`src/rtl/imem_loader.sv`:
```
// imem_loader: framed byte-stream program loader for the instruction memory.
// Accepts LEN_HI, LEN_LO, LEN payload bytes and an 8-bit additive checksum,
// writes the payload big-endian from address 0 through a single byte write
// port, and raises run only once a complete, checksum-valid image is loaded.
module imem_loader #(
    parameter int DEPTH   = 256,
    parameter int ADDR_W  = 8,
    parameter int TIMEOUT = 1023
) (
    input  logic              clk,
    input  logic              rst_n,
    input  logic              start,
    input  logic [7:0]        rx_data,
    input  logic              rx_valid,
    output logic              rx_ready,
    output logic              mem_we,
    output logic [ADDR_W-1:0] mem_addr,
    output logic [7:0]        mem_wdata,
    output logic              run,
    output logic              busy,
    output logic              error,
    output logic [1:0]        err_code,
    output logic [ADDR_W-2:0] words_loaded
);

    // One extra bit so a full-depth image counts to DEPTH without wrapping.
    localparam int CNT_W  = ADDR_W + 1;
    localparam int IDLE_W = $clog2(TIMEOUT + 1);

    localparam logic [2:0] S_IDLE   = 3'd0;
    localparam logic [2:0] S_LEN_HI = 3'd1;
    localparam logic [2:0] S_LEN_LO = 3'd2;
    localparam logic [2:0] S_DATA   = 3'd3;
    localparam logic [2:0] S_CSUM   = 3'd4;
    localparam logic [2:0] S_RUN    = 3'd5;
    localparam logic [2:0] S_ERROR  = 3'd6;

    localparam logic [1:0] E_NONE    = 2'b00;
    localparam logic [1:0] E_LEN     = 2'b01;
    localparam logic [1:0] E_CSUM    = 2'b10;
    localparam logic [1:0] E_TIMEOUT = 2'b11;

    logic [2:0]        state;
    logic [2:0]        state_d;
    logic [1:0]        err_d;
    logic [7:0]        len_hi;
    logic [CNT_W-1:0]  len_q;
    logic [CNT_W-1:0]  byte_cnt;
    logic [7:0]        sum;
    logic [IDLE_W-1:0] idle_cnt;

    logic              xfer;
    logic              loading;
    logic              loading_d;
    logic              start_ok;
    logic [15:0]       len_rx;
    logic              len_bad;
    logic              last_byte;
    logic              timed_out;

    assign xfer      = rx_valid & rx_ready;
    assign loading   = (state == S_LEN_HI) || (state == S_LEN_LO) ||
                       (state == S_DATA)   || (state == S_CSUM);
    assign loading_d = (state_d == S_LEN_HI) || (state_d == S_LEN_LO) ||
                       (state_d == S_DATA)   || (state_d == S_CSUM);
    // start is only honoured when no load is in flight.
    assign start_ok  = start && ((state == S_IDLE) || (state == S_RUN) || (state == S_ERROR));
    assign len_rx    = {len_hi, rx_data};
    assign len_bad   = (len_rx == 16'd0) || (len_rx[1:0] != 2'b00) || (len_rx > 16'(DEPTH));
    assign last_byte = (byte_cnt + CNT_W'(1)) == len_q;
    // Fires on the edge where the idle counter would step past TIMEOUT.
    assign timed_out = loading && !xfer && (idle_cnt == IDLE_W'(TIMEOUT));

    // Next-state and next error code for the load sequencer.
    always_comb begin
        // NOTE: every variable gets a default first so no path infers a latch.
        state_d = state;
        err_d   = err_code;
        case (state)
            S_IDLE, S_RUN, S_ERROR: begin
                if (start_ok) begin
                    state_d = S_LEN_HI;
                    err_d   = E_NONE;
                end
            end
            S_LEN_HI: begin
                if (xfer) state_d = S_LEN_LO;
            end
            S_LEN_LO: begin
                if (xfer) begin
                    if (len_bad) begin
                        state_d = S_ERROR;
                        err_d   = E_LEN;
                    end else begin
                        state_d = S_DATA;
                    end
                end
            end
            S_DATA: begin
                if (xfer && last_byte) state_d = S_CSUM;
            end
            S_CSUM: begin
                if (xfer) begin
                    if (rx_data == sum) begin
                        state_d = S_RUN;
                    end else begin
                        state_d = S_ERROR;
                        err_d   = E_CSUM;
                    end
                end
            end
            default: state_d = S_IDLE;
        endcase
        if (timed_out) begin
            state_d = S_ERROR;
            err_d   = E_TIMEOUT;
        end
    end

    // State, datapath counters and registered outputs.
    always_ff @(posedge clk) begin
        // NOTE: sequential state uses non-blocking assignments so every register
        // samples pre-edge values regardless of statement order.
        if (!rst_n) begin
            state        <= S_IDLE;
            len_hi       <= '0;
            len_q        <= '0;
            byte_cnt     <= '0;
            sum          <= '0;
            idle_cnt     <= '0;
            rx_ready     <= 1'b0;
            mem_we       <= 1'b0;
            mem_addr     <= '0;
            mem_wdata    <= '0;
            run          <= 1'b0;
            busy         <= 1'b0;
            error        <= 1'b0;
            err_code     <= E_NONE;
            words_loaded <= '0;
        end else begin
            state    <= state_d;
            err_code <= err_d;
            rx_ready <= loading_d;
            busy     <= loading_d;
            run      <= (state_d == S_RUN);
            error    <= (state_d == S_ERROR);
            mem_we   <= 1'b0;

            if (xfer || (state_d == S_LEN_HI && state != S_LEN_HI)) begin
                idle_cnt <= '0;
            end else if (loading && loading_d) begin
                idle_cnt <= idle_cnt + IDLE_W'(1);
            end

            if (start_ok) words_loaded <= '0;

            case (state)
                S_LEN_HI: begin
                    if (xfer) len_hi <= rx_data;
                end
                S_LEN_LO: begin
                    if (xfer && !len_bad) begin
                        len_q    <= CNT_W'(len_rx);
                        byte_cnt <= '0;
                        sum      <= '0;
                    end
                end
                S_DATA: begin
                    if (xfer) begin
                        mem_we    <= 1'b1;
                        mem_addr  <= byte_cnt[ADDR_W-1:0];
                        mem_wdata <= rx_data;
                        sum       <= sum + rx_data;
                        byte_cnt  <= byte_cnt + CNT_W'(1);
                    end
                end
                S_CSUM: begin
                    if (state_d == S_RUN) words_loaded <= (ADDR_W-1)'(len_q >> 2);
                end
                default: ;
            endcase
        end
    end

endmodule

```
`config.mk`:
```
export PLATFORM = ihp-sg13g2
export DESIGN_NAME = imem_loader
export DESIGN_NICKNAME = d
export VERILOG_FILES = /design/src/rtl/imem_loader.sv
export SDC_FILE = /design/constraint.sdc
export NUM_CORES = 1
export LEC_CHECK = 0
export BUFFER_PORTS_ARGS = -buffer_cell sg13g2_buf_4
export CAP_MARGIN = 25
export CORE_ASPECT_RATIO = 0.5
export CORE_MARGIN = 20
export CORE_UTILIZATION = 45
export DETAILED_ROUTE_END_ITERATION = 12
export SLEW_MARGIN = 20
export SYNTH_ARGS = -nofsm -noshare
export SYNTH_HDL_FRONTEND = slang
export SYNTH_SLANG_ARGS = --single-unit
```
`constraint.sdc`:
```
create_clock -name clk -period 3.2 [get_ports clk]
set_input_delay 0 -clock clk [delete_from_list [all_inputs] [get_ports clk]]
set_output_delay 0 -clock clk [all_outputs]
set_load 0.01 [all_outputs]
```
`ihp-sg13g2_excerpts/config.mk`:
```
# Excerpt of ihp-sg13g2/config.mk
# The design's config.mk overrides what is set with ?=.
export DONT_USE_CELLS += \
sg13g2_lgcp_1 \
sg13g2_sighold \
sg13g2_slgcp_1 \
sg13g2_dfrbp_2
export CORE_MARGIN ?= 17.5
export PLACE_DENSITY ?= 0.65
export MIN_ROUTING_LAYER    ?= Metal2
export MAX_ROUTING_LAYER    ?= Metal5
```
`ihp-sg13g2_excerpts/tech.lef`:
```
# Excerpt of ihp-sg13g2/lef/sg13g2_tech.lef
LAYER Metal1
  TYPE ROUTING ;
  DIRECTION HORIZONTAL ;
  PITCH 0.42 ;
  WIDTH 0.16 ;
END Metal1
LAYER Metal2
  TYPE ROUTING ;
  DIRECTION VERTICAL ;
  PITCH 0.48 ;
  WIDTH 0.20 ;
END Metal2
LAYER Metal3
  TYPE ROUTING ;
  DIRECTION HORIZONTAL ;
  PITCH 0.42 ;
  WIDTH 0.20 ;
END Metal3
LAYER Metal4
  TYPE ROUTING ;
  DIRECTION VERTICAL ;
  PITCH 0.48 ;
  WIDTH 0.20 ;
END Metal4
LAYER Metal5
  TYPE ROUTING ;
  DIRECTION HORIZONTAL ;
  PITCH 0.42 ;
  WIDTH 0.20 ;
END Metal5
# Excerpt of ihp-sg13g2/lef/sg13g2_stdcell.lef
SITE CoreSite
  CLASS CORE ;
  SIZE 0.48 BY 3.78 ;
END CoreSite
```
`ihp-sg13g2_excerpts/setRC.tcl`:
```
# Excerpt of ihp-sg13g2/setRC.tcl
# Resistance in kohm and capacitance in pF, per um of wire. Final timing uses extracted values instead.
set_layer_rc -layer Metal2 -resistance 2.53519E-03 -capacitance 1.69121E-04
set_layer_rc -layer Metal3 -resistance 1.54329E-03 -capacitance 1.82832E-04
set_layer_rc -layer Metal4 -resistance 6.31424E-04 -capacitance 1.66454E-04
set_layer_rc -layer Metal5 -resistance 6.84051E-04 -capacitance 8.57431E-05
set_wire_rc -signal -resistance 2.07259E-03 -capacitance 1.73072E-04
set_wire_rc -clock -resistance 2.48603E-03 -capacitance 1.44812E-04
```
`ihp-sg13g2_excerpts/cells.lib`:
```
/* An excerpt, not the whole library; the values are those that the flow read. Cells: for some kinds
   of gate, the type with the most instances after synthesis of the first run. It also covers part
   of the worst setup path after synthesis of the first run. Some of that path's arcs have their
   delay table, in full. Further tables are examples, with their first few index points only.
   Everything else is left out. */
/* ihp-sg13g2/lib/sg13g2_stdcell_typ_1p20V_25C.lib */
library (sg13g2_stdcell_typ_1p20V_25C) {
  delay_model : table_lookup;
  capacitive_load_unit (1,pf);
  leakage_power_unit : "1pW";
  time_unit : "1ns";
  voltage_unit : "1V";
  nom_temperature : 25;
  nom_voltage : 1.2;
  operating_conditions (sg13g2_stdcell_typ_1p20V_25C) {
    process : 1;
    temperature : 25;
    voltage : 1.2;
  }
  power_lut_template (POWER_7x7ds1) {
    variable_1 : input_transition_time;
    variable_2 : total_output_net_capacitance;
  }
  lu_table_template (TIMING_DELAY_7x7ds1) {
    variable_1 : input_net_transition;
    variable_2 : total_output_net_capacitance;
  }
  power_lut_template (passive_POWER_7x1ds1) {
    variable_1 : input_transition_time;
  }
  cell (sg13g2_a21oi_1) {
    area : 9.072;
    cell_leakage_power : 114.477;
    pin (Y) {
      direction : "output";
      function : "!((A1*A2)+B1)";
    }
    pin (A1) {
      direction : "input";
      capacitance : 0.00301392;
    }
    pin (A2) {
      direction : "input";
      capacitance : 0.00304949;
    }
    pin (B1) {
      direction : "input";
      capacitance : 0.00287829;
    }
  }
  cell (sg13g2_buf_4) {
    area : 14.5152;
    pin (X) {
      direction : "output";
      function : "A";
      timing () {
        related_pin : "A";
        timing_sense : positive_unate;
        timing_type : combinational;
        cell_rise (TIMING_DELAY_7x7ds1) {
          index_1 ("0.0186, 0.0966, 0.174, 0.3294, 0.6408, 1.263, 2.5074");
          index_2 ("0.001, 0.0936, 0.156, 0.2592, 0.432, 0.72, 1.2");
          values ( \
            "0.0708627, 0.146472, 0.190494, 0.262318, 0.382614, 0.582578, 0.915767", \
            "0.112562, 0.189354, 0.233147, 0.305124, 0.425221, 0.625319, 0.958699", \
            "0.142069, 0.221334, 0.264958, 0.336668, 0.456993, 0.657009, 0.989728", \
            "0.186016, 0.270647, 0.313167, 0.384914, 0.504516, 0.704125, 1.03711", \
            "0.250398, 0.343617, 0.387176, 0.458528, 0.576566, 0.774763, 1.10751", \
            "0.343592, 0.452729, 0.497676, 0.567669, 0.685707, 0.882699, 1.21466", \
            "0.476174, 0.609273, 0.659483, 0.731131, 0.84833, 1.04444, 1.3752" \
          );
        }
      }
    }
    pin (A) {
      direction : "input";
      capacitance : 0.00370215;
    }
  }
  cell (sg13g2_dfrbpq_1) {
    area : 48.9888;
    cell_leakage_power : 510.516;
    pin (Q) {
      direction : "output";
      function : "IQ";
    }
    pin (CLK) {
      direction : "input";
      capacitance : 0.00276968;
      internal_power () {
        rise_power (passive_POWER_7x1ds1) {
          index_1 ("0.0186, 0.0966, 0.174");
          values ( \
            "0.0110468, 0.0106605, 0.0106869" \
          );
        }
      }
    }
    pin (D) {
      direction : "input";
      capacitance : 0.00141962;
    }
    pin (RESET_B) {
      direction : "input";
      capacitance : 0.00508666;
    }
    ff (IQ,IQN) {
      clear : "RESET_B'";
      clocked_on : "CLK";
      next_state : "D";
    }
  }
  cell (sg13g2_nand2_1) {
    area : 7.2576;
    cell_leakage_power : 81.2456;
    pin (Y) {
      direction : "output";
      function : "!(A*B)";
      internal_power () {
        related_pin : "B";
        rise_power (POWER_7x7ds1) {
          index_1 ("0.0186, 0.0966, 0.174");
          index_2 ("0.001, 0.0234, 0.039");
          values ( \
            "0.00191815, 0.00206323, 0.00203896", \
            "0.00176814, 0.00192937, 0.00193448", \
            "0.00188254, 0.00186873, 0.00190522" \
          );
        }
      }
    }
    pin (A) {
      direction : "input";
      capacitance : 0.00288593;
    }
    pin (B) {
      direction : "input";
      capacitance : 0.00297812;
    }
  }
  cell (sg13g2_nand4_1) {
    area : 10.8864;
    pin (Y) {
      direction : "output";
      function : "!(A*B*C*D)";
      timing () {
        related_pin : "C";
        timing_sense : negative_unate;
        timing_type : combinational;
        cell_fall (TIMING_DELAY_7x7ds1) {
          index_1 ("0.0186, 0.0966, 0.174, 0.3294, 0.6408, 1.263, 2.5074");
          index_2 ("0.001, 0.0234, 0.039, 0.0648, 0.108, 0.18, 0.3");
          values ( \
            "0.0791897, 0.257114, 0.379621, 0.581898, 0.920276, 1.48483, 2.42468", \
            "0.10484, 0.287102, 0.410026, 0.612881, 0.951772, 1.51633, 2.45636", \
            "0.122763, 0.31317, 0.436788, 0.639716, 0.978718, 1.5433, 2.48382", \
            "0.149237, 0.359991, 0.487556, 0.692292, 1.03187, 1.59691, 2.53813", \
            "0.184844, 0.43981, 0.57861, 0.793643, 1.13878, 1.70466, 2.64554", \
            "0.231357, 0.56474, 0.728882, 0.968928, 1.3381, 1.91894, 2.86522", \
            "0.305536, 0.750595, 0.96008, 1.24848, 1.67121, 2.30329, 3.28792" \
          );
        }
      }
    }
    pin (A) {
      direction : "input";
      capacitance : 0.00287103;
    }
    pin (B) {
      direction : "input";
      capacitance : 0.00301034;
    }
    pin (C) {
      direction : "input";
      capacitance : 0.00302907;
    }
    pin (D) {
      direction : "input";
      capacitance : 0.00299934;
    }
  }
  cell (sg13g2_nor2_1) {
    area : 7.2576;
    cell_leakage_power : 82.9235;
    pin (Y) {
      direction : "output";
      function : "!(A+B)";
    }
    pin (A) {
      direction : "input";
      capacitance : 0.00304068;
    }
    pin (B) {
      direction : "input";
      capacitance : 0.00291906;
    }
  }
  cell (sg13g2_o21ai_1) {
    area : 9.072;
    cell_leakage_power : 126.64;
    pin (Y) {
      direction : "output";
      function : "!((A1+A2)*B1)";
    }
    pin (A1) {
      direction : "input";
      capacitance : 0.00337155;
    }
    pin (A2) {
      direction : "input";
      capacitance : 0.0033406;
    }
    pin (B1) {
      direction : "input";
      capacitance : 0.00320963;
    }
  }
}
```
# Use of the excerpt's cells after synthesis of the first run
[synth_cells_by_type] cell_type="dfrbpq_1" n=76 total_area_um2=3723.1
[synth_cells_by_type] cell_type="nand2_1" n=72 total_area_um2=522.5
[synth_cells_by_type] cell_type="a21oi_1" n=57 total_area_um2=517.1
[synth_cells_by_type] cell_type="nor2_1" n=48 total_area_um2=348.4
[synth_cells_by_type] cell_type="o21ai_1" n=43 total_area_um2=390.1
[synth_cells_by_type] cell_type="buf_4" n=7 total_area_um2=101.6
[synth_cells_by_type] cell_type="nand4_1" n=6 total_area_um2=65.3
[synth_cells_by_type] cell_type="types not in the excerpt (29)" n=211 total_area_um2=2207.8
[synth_cells_by_type] cell_type="all cells" n=520 total_area_um2=7876.0

# Slew, load and delay along the worst setup path after synthesis of the first run
# Ideal clock, no wire load.
[synth_launch] kind="flip-flop to flip-flop" launch_clk_at_ns=0.0000
[synth_arcs] cell_type="dfrbpq_1" pins="CLK to Q" edges="rise to rise" input_slew_ns=0.0000 fanout=1 load_pF=0.0039 cell_delay_ns=0.1557
[synth_arcs] cell_type="buf_4" pins="A to X" edges="rise to rise" input_slew_ns=0.0281 fanout=9 load_pF=0.0297 cell_delay_ns=0.0995
[synth_arcs] cell_type="nand4_1" pins="C to Y" edges="rise to fall" input_slew_ns=0.0467 fanout=2 load_pF=0.0082 cell_delay_ns=0.1465
[synth_arcs] cell_type="nor3_2" pins="C to Y" edges="fall to rise" input_slew_ns=0.1291 fanout=3 load_pF=0.0117 cell_delay_ns=0.1270
[synth_arcs] cell_type="mux2_1" pins="S to X" edges="rise to fall" input_slew_ns=0.1231 fanout=1 load_pF=0.0026 cell_delay_ns=0.1839
[synth_arcs] cell_type="or3_1" pins="A to X" edges="fall to fall" input_slew_ns=0.0349 fanout=2 load_pF=0.0066 cell_delay_ns=0.1572
[synth_arcs] cell_type="o21ai_1" pins="A1 to Y" edges="fall to rise" input_slew_ns=0.0452 fanout=4 load_pF=0.0117 cell_delay_ns=0.1519
[synth_arcs] cell_type="nor3_1" pins="B to Y" edges="rise to fall" input_slew_ns=0.1534 fanout=1 load_pF=0.0054 cell_delay_ns=0.0833
[synth_arcs] cell_type="nor3_2" pins="C to Y" edges="fall to rise" input_slew_ns=0.0543 fanout=6 load_pF=0.0212 cell_delay_ns=0.1496
[synth_arcs] cell_type="buf_8" pins="A to X" edges="rise to rise" input_slew_ns=0.1695 fanout=10 load_pF=0.0348 cell_delay_ns=0.1306
[synth_arcs] cell_type="or3_1" pins="C to X" edges="rise to rise" input_slew_ns=0.0374 fanout=1 load_pF=0.0031 cell_delay_ns=0.0714
[synth_arcs] cell_type="a21oi_1" pins="A2 to Y" edges="rise to fall" input_slew_ns=0.0264 fanout=1 load_pF=0.0014 cell_delay_ns=0.0484
[synth_capture] t_arrival_ns=1.5049 required_time_ns=3.0740 setup_slack_ns=1.5691

==> results by group, run 1 <==
Status
  – Outcome: finished, violations left
  – Failing checks: max-fanout violations

Clocking
  – Postcts setup bufs: 0
  – Cts bufs inserted: 17
  – H-tree levels: 4
  – CTS resizes: 0
  – Hold_buf cts: 8
  – Clock Pin Slew Worst Setup and Hold Paths: approximately 0.03 ns
  – Clock network latency to the later pin of the worst-skew pair: ~0.30 ns
  – CTS tree: built
  – Clock Sink Count: 76
  – Clock Tree Root: buf_8
  – Clk buf depth: 2

Placement
  – Pre-CTS setup slack: between 1 and 1.5 ns
  – RD Place Congestion: 0.471
  – Hpwl dp: 11100 um
  – Placed cells: ~630
  – PortBufs: approximately 40
  – Placed Area: approximately 8900 sq um

Setup path
  – Bufs and invs on worst path: 2
  – Element type at the critical path end: flip-flop
  – CP required: ~3.4 ns
  – WS Path Type: reg2reg
  – CP max FO: 8
  – Cell Chain, Critical Path: buf_1 > nand4_1 > nor3_2 > mux2_1 > or3_1 > o21ai_1 > nor2_1 > nor3_2 > buf_1 > or3_1 > a21oi_1
  – Worst path slowest cell: nor3_2
  – Setup crit start kind: flip-flop
  – CP peak stage delay: approximately 0.23 ns
  – CP delay by family, top: simple AND/OR/NAND/NOR gates
  – Critical Path AT: between 2 and 2.5 ns

Yosys
  – Ys Warns: 1
  – XOR/XNOR Fraction of Synth Area: 0.0332
  – Dominant combinational cell family by area after synthesis: simple AND/OR/NAND/NOR gates
  – Synthesized area: 7880 sq um
  – Mux share of post-synthesis cell area: 0.0161
  – Flops & latches, synth: 76
  – Compound-Gate Fraction of Synth Area: 0.151
  – Syn avg cell area: around 15 sq um
  – Count of cell types in the netlist: 36
  – Simple-gate area share of the yosys netlist: 0.262
  – Mapped Cells: between 500 and 600
  – Sequential area share after synthesis: 0.473

Routing
  – Vias per cell: ~5.7
  – Post-route ant nets: 0
  – TritonRoute pass-1 iters: 4
  – Avg WL per Cell: between 20 and 25 um
  – Total Wirelength: 14600 um
  – Vias post-DR: ~3800
  – Remaining routing DRC violations: 0
  – Drt first-iter violations: 150

STA
  – Min Tclk post-route: slightly above 2 ns
  – Final setup TNS: 0 ns
  – Period Utilization, post-route: 0.634
  – Final setup fails: 0
  – Final hold vios: 0
  – Fmax: roughly 500 MHz
  – Slew @ Worst Pin: just over 0.5 ns
  – Slew headroom: 0.795
  – Max-fanout violation count: 1
  – RSZ-0062 raised after global routing: no
  – Max Transition Viols Final: 0
  – Final WS setup: approximately 1.2 ns
  – Clock Skews: between 0.009 and 0.01 ns

Die
  – Core region area: 16900 sq um
  – Top-Level Pins: between 40 and 50
  – DIE HEIGHT: about 130 um
  – TAP cells: 0
  – Die ar.: 30300 sq um
  – Die Wd: between 200 and 250 um
  – Cell Rows: 24
  – Initial Util: 0.465

GRT
  – Vias in the first global route: roughly 3700
  – Metal2 Use GR: 0.158
  – Metal3 GRT Util: 0.111
  – GRT overflow: 0
  – Maximum number of pins on one net before global-route repair: 17
  – Metal4 usage: 0
  – Global Route Usage Sum: 0.0657
  – Initial antenna violation count: 0
  – GRT busiest layer: Metal2
  – Global-route wire length before repair: 22900 um

Layout
  – Final cell count without fillers: around 660
  – Fin nets: between 600 and 700
  – Share of cells above drive strength 1: 0.101
  – Area of the multi-input gates: around 3600 sq um
  – Final core occ: 0.576
  – Area growth, synth to finish: 23.9%
  – Post-route cell area: between 9000 and 10000 sq um
  – Antenna Cells: 0
  – Filler cells: 925
  – Sequential cell area: between 3000 and 4000 sq um

Power and ir drop
  – Comb pwr share: 0.041
  – Peak VDD IR: 5090 uV
  – Psw: ~390 uW
  – Clock share of power: 0.434
  – Leakage: 0.505 uW
  – Pwr/cell area: ~250 nW/um^2
  – Sw frac: 0.159
  – Power share of the sequential group: 0.525
  – Cell Int Power: 2080 uW

Hold path
  – Hold crit path type: in2reg

Flow run
  – Max Cap Viol: 0
-- power groups by stage --
| stage | Clock (uW) | Combinational (uW) | Sequential, uW |
|---|---|---|---|
| 2_1_floorplan | 0 | 72.0 | 1310 |
| 3_3_place_gp | 0 | 93.1 | 1310 |
| 3_5_place_dp | 0 | 93.2 | 1310 |
| 4_1_cts | 1100 | 99.9 | 1300 |
| 5_1_grt | 1130 | 113 | 1300 |
| 6_report | 1080 | 102 | 1300 |
-- cells in the mapped netlist (all sizes together) --
cell type / n / share of area
dfrbpq: 76 / 0.47
nand2: 73 / 0.068
a21oi: 57 / 0.066
nor2: 49 / 0.046
o21ai: 43 / 0.050
buf: 41 / 0.050
inv: 21 / 0.015
nand2b: 20 / 0.023
nand3: 19 / 0.022
nor3: 13 / 0.018
and2: 12 / 0.014
or3: 10 / 0.016
xor2: 10 / 0.018
a221oi: 8 / 0.015
a22oi: 8 / 0.011
xnor2: 8 / 0.015
mux2: 7 / 0.016
nor2b: 7 / 0.0081
or2: 7 / 0.0081
a21o: 6 / 0.0097
nand4: 6 / 0.0083
and4: 4 / 0.0074
nor4: 4 / 0.0069
or4: 4 / 0.0074
and3: 3 / 0.0048
nand3b: 3 / 0.0048
tiehi: 1 / 0.00092
-- logic make-up (layout without fill, tap and decap cells) --
group	after synthesis	after routing
compound gates	122	122
xor+xnor	18	18
simple gates	234	234
other cells	1	76
flops	76	76
mux	7	7
buf+inv	62	123
-- flip-flops by register name, summed over array words and instances (netlist names) --
register,flops
idle_cnt,10
err_code,2
len_q,9
sum,8
run,1
busy,1
mem_addr,8
state,3
words_loaded,7
byte_cnt,9
error,1
mem_we,1
len_hi,8
mem_wdata,8
-- worst reg2reg max path: stages, from the launching register on --
cell and delay, ns:
dfrbpq_1 0.21, buf_1 0.14, nand4_1 0.16, nor3_2 0.14, mux2_1 0.19, or3_1 0.16, o21ai_1 0.17, nor2_1 0.11
nor3_2 0.23, buf_1 0.22, or3_1 0.12, a21oi_1 0.06
-- cells in the final DEF, fill, tap and decap left out, types with 4 or more instances in the layout --
master          n
dfrbpq_1       76
tiehi          76
nand2_1        72
a21oi_1        57
nor2_1         48
o21ai_1        43
buf_4          41
buf_1          32
inv_1          24
nand2b_1       20
nand3_1        19
buf_16         16
and2_1         12
xor2_1         10
or3_1          10
nor3_1         10
xnor2_1         8
a22oi_1         8
a221oi_1        8
dlygate4sd3_1   8
or2_1           7
mux2_1          7
nor2b_1         7
nand4_1         6
a21o_1          6
and4_1          4
or4_1           4
-- cell type report --
| class | count | share of cell area |
|---|---|---|
| inverter | 21 | 0.0119 |
| multi-input combinational | 381 | 0.373 |
| sequential | 76 | 0.382 |
| tie | 76 | 0.0565 |
| clock buffer | 17 | 0.0768 |
| timing repair buffer | 81 | 0.0982 |
| clock inverter | 4 | 0.00223 |
-- metal layers --
| layer | up-vias | part of all wire | wire (um) |
|---|---|---|---|
| Metal3 | 67 | 0.46 | 6750 |
| Metal2 | 1687 | 0.52 | 7550 |
| Metal1 | 2017 | - | - |
| Metal4 | 0 | 0.018 | 261 |
| Metal5 | - | 0 | 0 |
-- through the flow --
| step | hold WS (ns) | total power, uW |
|---|---|---|
| 6_report | 0.0789 | 2480 |
| 5_1_grt | 0.0804 | 2540 |
| 4_1_cts | 0.0681 | 2490 |
| 3_5_place_dp | 0.204 | 1400 |
| 3_3_place_gp | 0.199 | 1400 |
| 2_1_floorplan | 0.106 | 1380 |
-- worst paths after layout --
check	from	endpoint	slack, ns	cells after the start
hold / removal	rx_data[5]	mem_wdata[5]$_SDFFE_PN0P_	0.08	4
hold reg to reg	idle_cnt[9]$_SDFFE_PP0P_	idle_cnt[9]$_SDFFE_PP0P_	0.29	2
setup / recovery	byte_cnt[2]$_SDFFE_PN0P_	idle_cnt[3]$_SDFFE_PP0P_	1.17	11
setup reg to reg	byte_cnt[2]$_SDFFE_PN0P_	idle_cnt[3]$_SDFFE_PP0P_	1.17	11
No activity file was read; power rests on OpenSTA's default activity.
==> inputs of run 2 (changes only) <==
==> constraint.sdc (replaced) <==
create_clock -name clk -period 2.1 [get_ports clk]
set_input_delay 0 -clock clk [delete_from_list [all_inputs] [get_ports clk]]
set_output_delay 0 -clock clk [all_outputs]
set_load 0.01 [all_outputs]
==> run 2 against run 1 <==
Effect of this change:
- the flow still finishes with violations (max-fanout violations)
- cell count is 1.2% higher
- utilization grew 0.34 points
- clock-buffer cell count unchanged
- combinational power up 54%
==> results by group, run 2 (synthesis results as in run 1) <==
Status
  – Outcome: finished, violations left
  – Failing checks: max-fanout violations

Setup path
  – Element type at the critical path end: flip-flop
  – Bufs and invs on worst path: 1 (-1)
  – CP max FO: 8 (unchanged)
  – CP required: 2.27 ns (-1.10 ns)
  – WS Path Type: reg2reg
  – Cell Chain, Critical Path: nand4_1 > nor3_2 > mux2_1 > or3_1 > o21ai_1 > nor2_1 > nor3_2 > buf_1 > or3_1 > a21oi_1
  – Flop2flop setup slack: 0.21 ns (-0.96 ns)
  – Worst r2r path cells: 10 (-1)
  – CP delay by family, top: simple AND/OR/NAND/NOR gates
  – Stages on worst setup path: 10 (-1)
  – Setup crit end: idle_cnt[2]$_SDFFE_PP0P_
  – Setup crit start kind: flip-flop
  – Reg2Reg Launch Point: byte_cnt[5]$_SDFFE_PN0P_
  – Critical path origin: byte_cnt[5]$_SDFFE_PN0P_
  – Worst path slowest cell: dfrbpq_1
  – Critical Path AT: 2.06 ns (-0.14 ns)
  – RR Endpoint: idle_cnt[2]$_SDFFE_PP0P_
  – CP peak stage delay: 0.24 ns (about the same)

STA
  – Min Tclk post-route: 1.89 ns (-0.136 ns)
  – Max-fanout violation count: 1 (unchanged)
  – Slew @ Worst Pin: 0.450 ns (-0.0635 ns)
  – Period Utilization, post-route: 0.902 (+0.268)
  – Final setup TNS: 0 ns (unchanged)
  – Clock Skews: 0.00711 ns (-0.00239 ns)
  – Max Transition Viols Final: 0 (unchanged)
  – Fmax: 528 MHz (+7.2%)
  – Final setup fails: 0 (unchanged)
  – Final hold slack: 0.0831 ns (+0.00422 ns)
  – RSZ-0062 raised after global routing: no
  – Slew headroom: 0.821 (+0.0253)
  – Final hold vios: 0 (unchanged)

Placement
  – Placed cells: 633 (+0.96%)
  – Hpwl dp: 11400 um (+2.9%)
  – RD Place Congestion: 0.471 (about the same)
  – Placed Area: 8900 sq um (+0.49%)
  – PortBufs: 41 (unchanged)

Routing
  – Vias per cell: 5.69 (-1.0%)
  – Remaining routing DRC violations: 0 (unchanged)
  – Vias post-DR: 3778 (+0.19%)
  – TritonRoute pass-1 iters: 4 (unchanged)
  – Drt first-iter violations: 186 (+24%)
  – Avg WL per Cell: 22.0 um (-0.79%)
  – Total Wirelength: 14600 um (+0.42%)
  – Post-route ant nets: 0 (unchanged)

Clocking
  – Clk buf depth: 2 (unchanged)
  – Clock Sink Count: 76 (unchanged)
  – H-tree levels: 4 (unchanged)
  – Cts bufs inserted: 17 (unchanged)
  – CTS tree: built
  – Clock network latency to the later pin of the worst-skew pair: 0.30 ns (about the same)
  – Clock Tree Root: buf_8
  – Clock Pin Slew Worst Setup and Hold Paths: 0.03 ns (about the same)

Layout
  – Fin nets: 674 (+1.2%)
  – Final core occ: 0.579 (+0.00343)
  – Share of cells above drive strength 1: 0.0994 (-0.00121)
  – Final cell count without fillers: 664 (+1.2%)
  – Antenna Cells: 0 (unchanged)
  – Max reg flops: 10 (unchanged)
  – Largest reg by FF count: idle_cnt
  – Post-route cell area: 9810 sq um (+0.60%)
  – Commonest non-fill, non-tap cells in the layout: dfrbpq_1 (76), tiehi (76), nand2_1 (72), a21oi_1 (57), nor2_1 (48)
  – Area growth, synth to finish: 24.6%
  – Top flop regs: idle_cnt x10, byte_cnt x9, len_q x9

GRT
  – Initial antenna violation count: 0 (unchanged)
  – Global Route Usage Sum: 0.0693 (+0.00365)
  – Global-route wire length before repair: 24200 um (+5.4%)
  – Vias in the first global route: 3897 (+6.5%)
  – Maximum number of pins on one net before global-route repair: 17 (unchanged)
  – GRT overflow: 0 (unchanged)

Die
  – Cell Rows: 24 (unchanged)
  – Core region area: 16900 sq um (unchanged)
  – Initial Util: 0.465 (unchanged)
  – TAP cells: 0 (unchanged)
  – Top-Level Pins: 42 (unchanged)
  – Die Wd: 227 um (unchanged)
  – Die ar.: 30300 sq um (unchanged)
  – DIE HEIGHT: 134 um (unchanged)

Power and ir drop
  – Pwr/cell area: 384 nW/um^2 (+51%)
  – Peak VDD IR: 21000 uV (+310%)
  – Leakage: 0.497 uW (-1.5%)

Hold path
  – Hold crit path type: in2reg
  – Hold path start: rx_data[5]

Flow run
  – Max Cap Viol: 0 (unchanged)
[run 2: cell types whose count changed in the layout (fill, tap and decap cells not counted), sizes merged]
cell / change
buf: +8
[run 2: worst min-delay path by stage]
stage / slack, ns / cells after the start / end
floorplan: 0.11 / 2 / len_hi[4]$_SDFFE_PN0P_
global placement: 0.20 / 3 / mem_wdata[4]$_SDFFE_PN0P_
detailed placement: 0.21 / 3 / mem_wdata[4]$_SDFFE_PN0P_
CTS: 0.08 / 4 / len_q[5]$_SDFFE_PN0P_
global route: 0.09 / 4 / len_q[5]$_SDFFE_PN0P_
finish: 0.08 / 4 / len_q[5]$_SDFFE_PN0P_
[run 2: metrics by stage]
step | power [uW] | worst slack, ns
finish | 3770 | 0.206
global route | 3870 | 0.0132
CTS | 3790 | 0.119
detailed placement | 2140 | 0.129
global placement | 2140 | 0.212
floorplan | 2100 | 0.469
[run 2: tightest hold or removal path, delay by kind of cell]
| family | cells | cell delay [ns] |
|---|---|---|
| buf+inv | 2 | 0.22 |
| simple gates | 1 | 0.06 |
| compound gates | 1 | 0.06 |
[run 2: layout make-up]
type	instances	area [sq um]
fillers	937	7130
flip-flops and latches	76	3720
multi-input cells	381	3640
repair buffers	89	1020
clock buffers	17	749
tie cells	76	552
inverters	21	116
clock inverters	4	21.8
[run 2: power by group]
| part | internal (uW) | switching (uW) |
|---|---|---|
| clock network | 1140 | 486 |
| logic | 59.5 | 97.2 |
| registers | 1970 | 6.62 |
[run 2: routing by layer]
metal | GRT usage | wire [um] | vias to the layer above
Metal5 | 0 | 24 | -
Metal4 | 0 | 199 | 2
Metal3 | 0.120 | 6940 | 46
Metal2 | 0.162 | 7460 | 1693
Metal1 | - | - | 2037
[run 2: timing repair]
item / 4_1_cts / 5_1_grt
resized for setup: 0 / 0
hold buffers: 8 / 0
endpoints found under the setup margin: 0 / 5
endpoints found under the hold margin: 29 / 0
setup buffers: 0 / 2
==> inputs of run 3 (changes only) <==
--- a/config.mk
+++ b/config.mk
@@ -11,6 +11,7 @@
 export CORE_MARGIN = 20
 export CORE_UTILIZATION = 45
 export DETAILED_ROUTE_END_ITERATION = 12
+export PLACE_DENSITY = 0.67
 export SLEW_MARGIN = 20
 export SYNTH_ARGS = -nofsm -noshare
 export SYNTH_HDL_FRONTEND = slang
==> constraint.sdc (replaced) <==
create_clock -name clk -period 1.7 [get_ports clk]
set_input_delay 0 -clock clk [delete_from_list [all_inputs] [get_ports clk]]
set_output_delay 0 -clock clk [all_outputs]
set_load 0.01 [all_outputs]
==> run 3 against run 2 <==
Effect of this change:
- the run ends with max-fanout violations, negative setup slack unresolved
- clock skew up 0.0021 ns
- clock-buffer cell count unchanged
- register-to-register slack worse by 0.22 ns
- routed wire length up 4.8%
- non-clock buffer count up 27
- clock power up 24%
- sequential power up 23%
- via count up 3.2%
- final area up 2.8%
- cell count up 4.1%
- critical path depth unchanged
- worst setup slack worse by 0.22 ns
==> results by group, run 3 (synthesis results as in run 1) <==
Layout
  – Final cell count without fillers: 691 (+4.1%)
  – Final core occ: 0.596 (+0.0165)
  – Sequential cell area: 3730 sq um (+0.15%)
  – Area growth, synth to finish: 28.2%
  – Most common cell after layout, fill and taps aside: tiehi
  – Filler cells: 935 (-0.21%)
  – Share of cells above drive strength 1: 0.123 (+0.0236)
  – Antenna Cells: 0 (unchanged)
  – Largest reg by FF count: idle_cnt
  – Area of the multi-input gates: 3670 sq um (+0.95%)
  – Max reg flops: 10 (unchanged)
  – Commonest non-fill, non-tap cells in the layout: tiehi (76), dfrbpq_1 (73), nand2_1 (72), buf_1 (58), a21oi_1 (57)
  – Fin nets: 701 (+4.0%)
  – Top flop regs: idle_cnt x10, byte_cnt x9, len_q x9

GRT
  – Initial antenna violation count: 0 (unchanged)
  – Vias in the first global route: 3927 (+0.77%)
  – Global Route Usage Sum: 0.0699 (+0.000613)
  – Maximum number of pins on one net before global-route repair: 17 (unchanged)
  – Global-route wire length before repair: 24500 um (+1.4%)
  – GRT overflow: 0 (unchanged)

Power and ir drop
  – Leakage: 0.483 uW (-2.8%)
  – Sw frac: 0.159 (+0.00198)
  – Pwr/cell area: 463 nW/um^2 (+21%)
  – Peak VDD IR: 17000 uV (-19%)
  – Psw: 741 uW (+26%)
  – Cell Int Power: 3930 uW (+24%)
  – Comb pwr share: 0.045 (+0.003)
  – Clock share of power: 0.432 (about the same)
  – Power share of the sequential group: 0.522 (-0.004)

Clocking
  – Clock network latency to the later pin of the worst-skew pair: 0.30 ns (about the same)
  – H-tree levels: 4 (unchanged)
  – Clock Sink Count: 76 (unchanged)
  – Clk buf depth: 2 (unchanged)
  – Clock Pin Slew Worst Setup and Hold Paths: 0.03 ns (about the same)
  – Clock Tree Root: buf_8
  – Cts bufs inserted: 17 (unchanged)
  – CTS tree: built

Routing
  – Total Wirelength: 15300 um (+4.8%)
  – Vias post-DR: 3898 (+3.2%)
  – Drt first-iter violations: 258 (+39%)
  – Vias per cell: 5.64 (-0.86%)
  – Remaining routing DRC violations: 0 (unchanged)
  – Post-route ant nets: 0 (unchanged)
  – Metal2 WL: 8090 um (+8.5%)
  – DR WL Metal4: 332 um (+67%)
  – DR WL Metal3: 6890 um (-0.61%)
  – TritonRoute pass-1 iters: 4 (unchanged)
  – Top layer in use: Metal4
  – Avg WL per Cell: 22.2 um (+0.69%)

Hold path
  – Hold crit path type: in2reg

Placement
  – RD Place Congestion: 0.474 (+0.62%)
  – PortBufs: 41 (unchanged)
  – Hpwl dp: 11500 um (+0.50%)
  – Placed cells: 651 (+2.8%)
  – Pre-CTS setup slack: -0.0359 ns (-0.165 ns)

Setup path
  – Element type at the critical path end: flip-flop
  – Worst path slowest cell: dfrbpq_2
  – WS Path Type: reg2reg
  – Setup crit start kind: flip-flop
  – Critical Path AT: 1.88 ns (-0.18 ns)
  – CP max FO: 4 (-4)
  – CP peak stage delay: 0.20 ns (-0.04 ns)
  – CP required: 1.86 ns (-0.41 ns)
  – Cell Chain, Critical Path: nand4_1 > nor3_2 > mux2_1 > or3_1 > o21ai_1 > and2_1 > nor3_2 > buf_1 > or3_1 > a21oi_1

Flow run
  – Max Cap Viol: 0 (unchanged)

STA
  – Fmax: 582 MHz (+10%)
  – Final WS setup: -0.0178 ns (-0.224 ns)
  – Final setup fails: 1 (+1)
  – Max Transition Viols Final: 0 (unchanged)
  – Slew @ Worst Pin: 0.280 ns (-0.170 ns)
  – Slew headroom: 0.888 (+0.0678)
  – Final hold vios: 0 (unchanged)
  – Min Tclk post-route: 1.72 ns (-0.176 ns)
  – Clock Skews: 0.00922 ns (+0.00211 ns)
  – RSZ-0062 raised after global routing: yes
  – Period Utilization, post-route: 1.01 (+0.109)
  – Max-fanout violation count: 1 (unchanged)

Die
  – Die ar.: 30300 sq um (unchanged)
  – TAP cells: 0 (unchanged)
  – Core region area: 16900 sq um (unchanged)
  – Initial Util: 0.465 (unchanged)
  – Die Wd: 227 um (unchanged)
  – DIE HEIGHT: 134 um (unchanged)
  – Cell Rows: 24 (unchanged)
  – Top-Level Pins: 42 (unchanged)

Status
  – Outcome: finished, violations left
  – Failing checks: max-fanout violations, negative setup slack
-- run 3: routing by layer --
metal   global-route usage  up-vias
Metal5                   0        -
Metal3               0.115       74
Metal1                   -     2092
Metal2               0.171     1732
Metal4            0.000298        0
-- run 3: worst max-delay path, delay by kind of cell, from the launching register on --
kind,cells,cell delay [ns]
AO/OA/AOI/OAI,2,0.28
multiplexers,1,0.19
buffers and inverters,1,0.11
AND/OR/NAND/NOR,6,0.79
flip-flops,1,0.20
-- run 3: cell type report --
class | count | area share
tie cells | 76 | 0.0546
multi-input cells | 381 | 0.364
flip-flops and latches | 76 | 0.369
clock buffers | 17 | 0.0742
inverters | 21 | 0.0115
clock inverters | 4 | 0.00216
repair buffers | 116 | 0.124
-- run 3: path summary, 6_finish.rpt --
kind / from / end / slack (ns) / depth (start not counted)
worst max-delay path: byte_cnt[3]$_SDFFE_PN0P_ / idle_cnt[4]$_SDFFE_PP0P_ / -0.02 / 10
worst min-delay path: start / idle_cnt[9]$_SDFFE_PP0P_ / 0.02 / 4
worst max register to register: byte_cnt[3]$_SDFFE_PN0P_ / idle_cnt[4]$_SDFFE_PP0P_ / -0.02 / 10
worst min register to register: idle_cnt[9]$_SDFFE_PP0P_ / idle_cnt[9]$_SDFFE_PP0P_ / 0.29 / 2
-- run 3: power by group through the flow --
stage | Clock (uW) | Combinational, uW | Sequential (uW)
final | 2020 | 212 | 2440
after global routing | 2130 | 235 | 2440
after CTS | 2050 | 200 | 2440
after detailed placement | 0 | 188 | 2460
after global placement | 0 | 187 | 2460
after floorplan | 0 | 135 | 2460
-- run 3: through the flow --
| stage | hold slack [ns] | TNS (ns) | area (sq um) | total power [uW] |
|---|---|---|---|---|
| CTS | 0.00541 | 0 | 9970 | 4690 |
| global route | 0.0125 | -1.09 | 10100 | 4810 |
| detailed placement | 0.184 | -0.0845 | 9040 | 2650 |
| finish | 0.0185 | -0.0178 | 10100 | 4680 |
| global placement | 0.188 | 0 | 9040 | 2650 |
| floorplan | 0.106 | 0 | 8420 | 2600 |
-- run 3: repair_timing --
| action | CTS | global route |
|---|---|---|
| pin swaps | 4 | 13 |
| setup endpoints to repair | 7 | 18 |
| hold endpoints to repair | 25 | 0 |
| hold buffers | 7 | 0 |
| setup buffers | 3 | 9 |
| gates cloned | 0 | 0 |
| gates resized for setup | 5 | 12 |
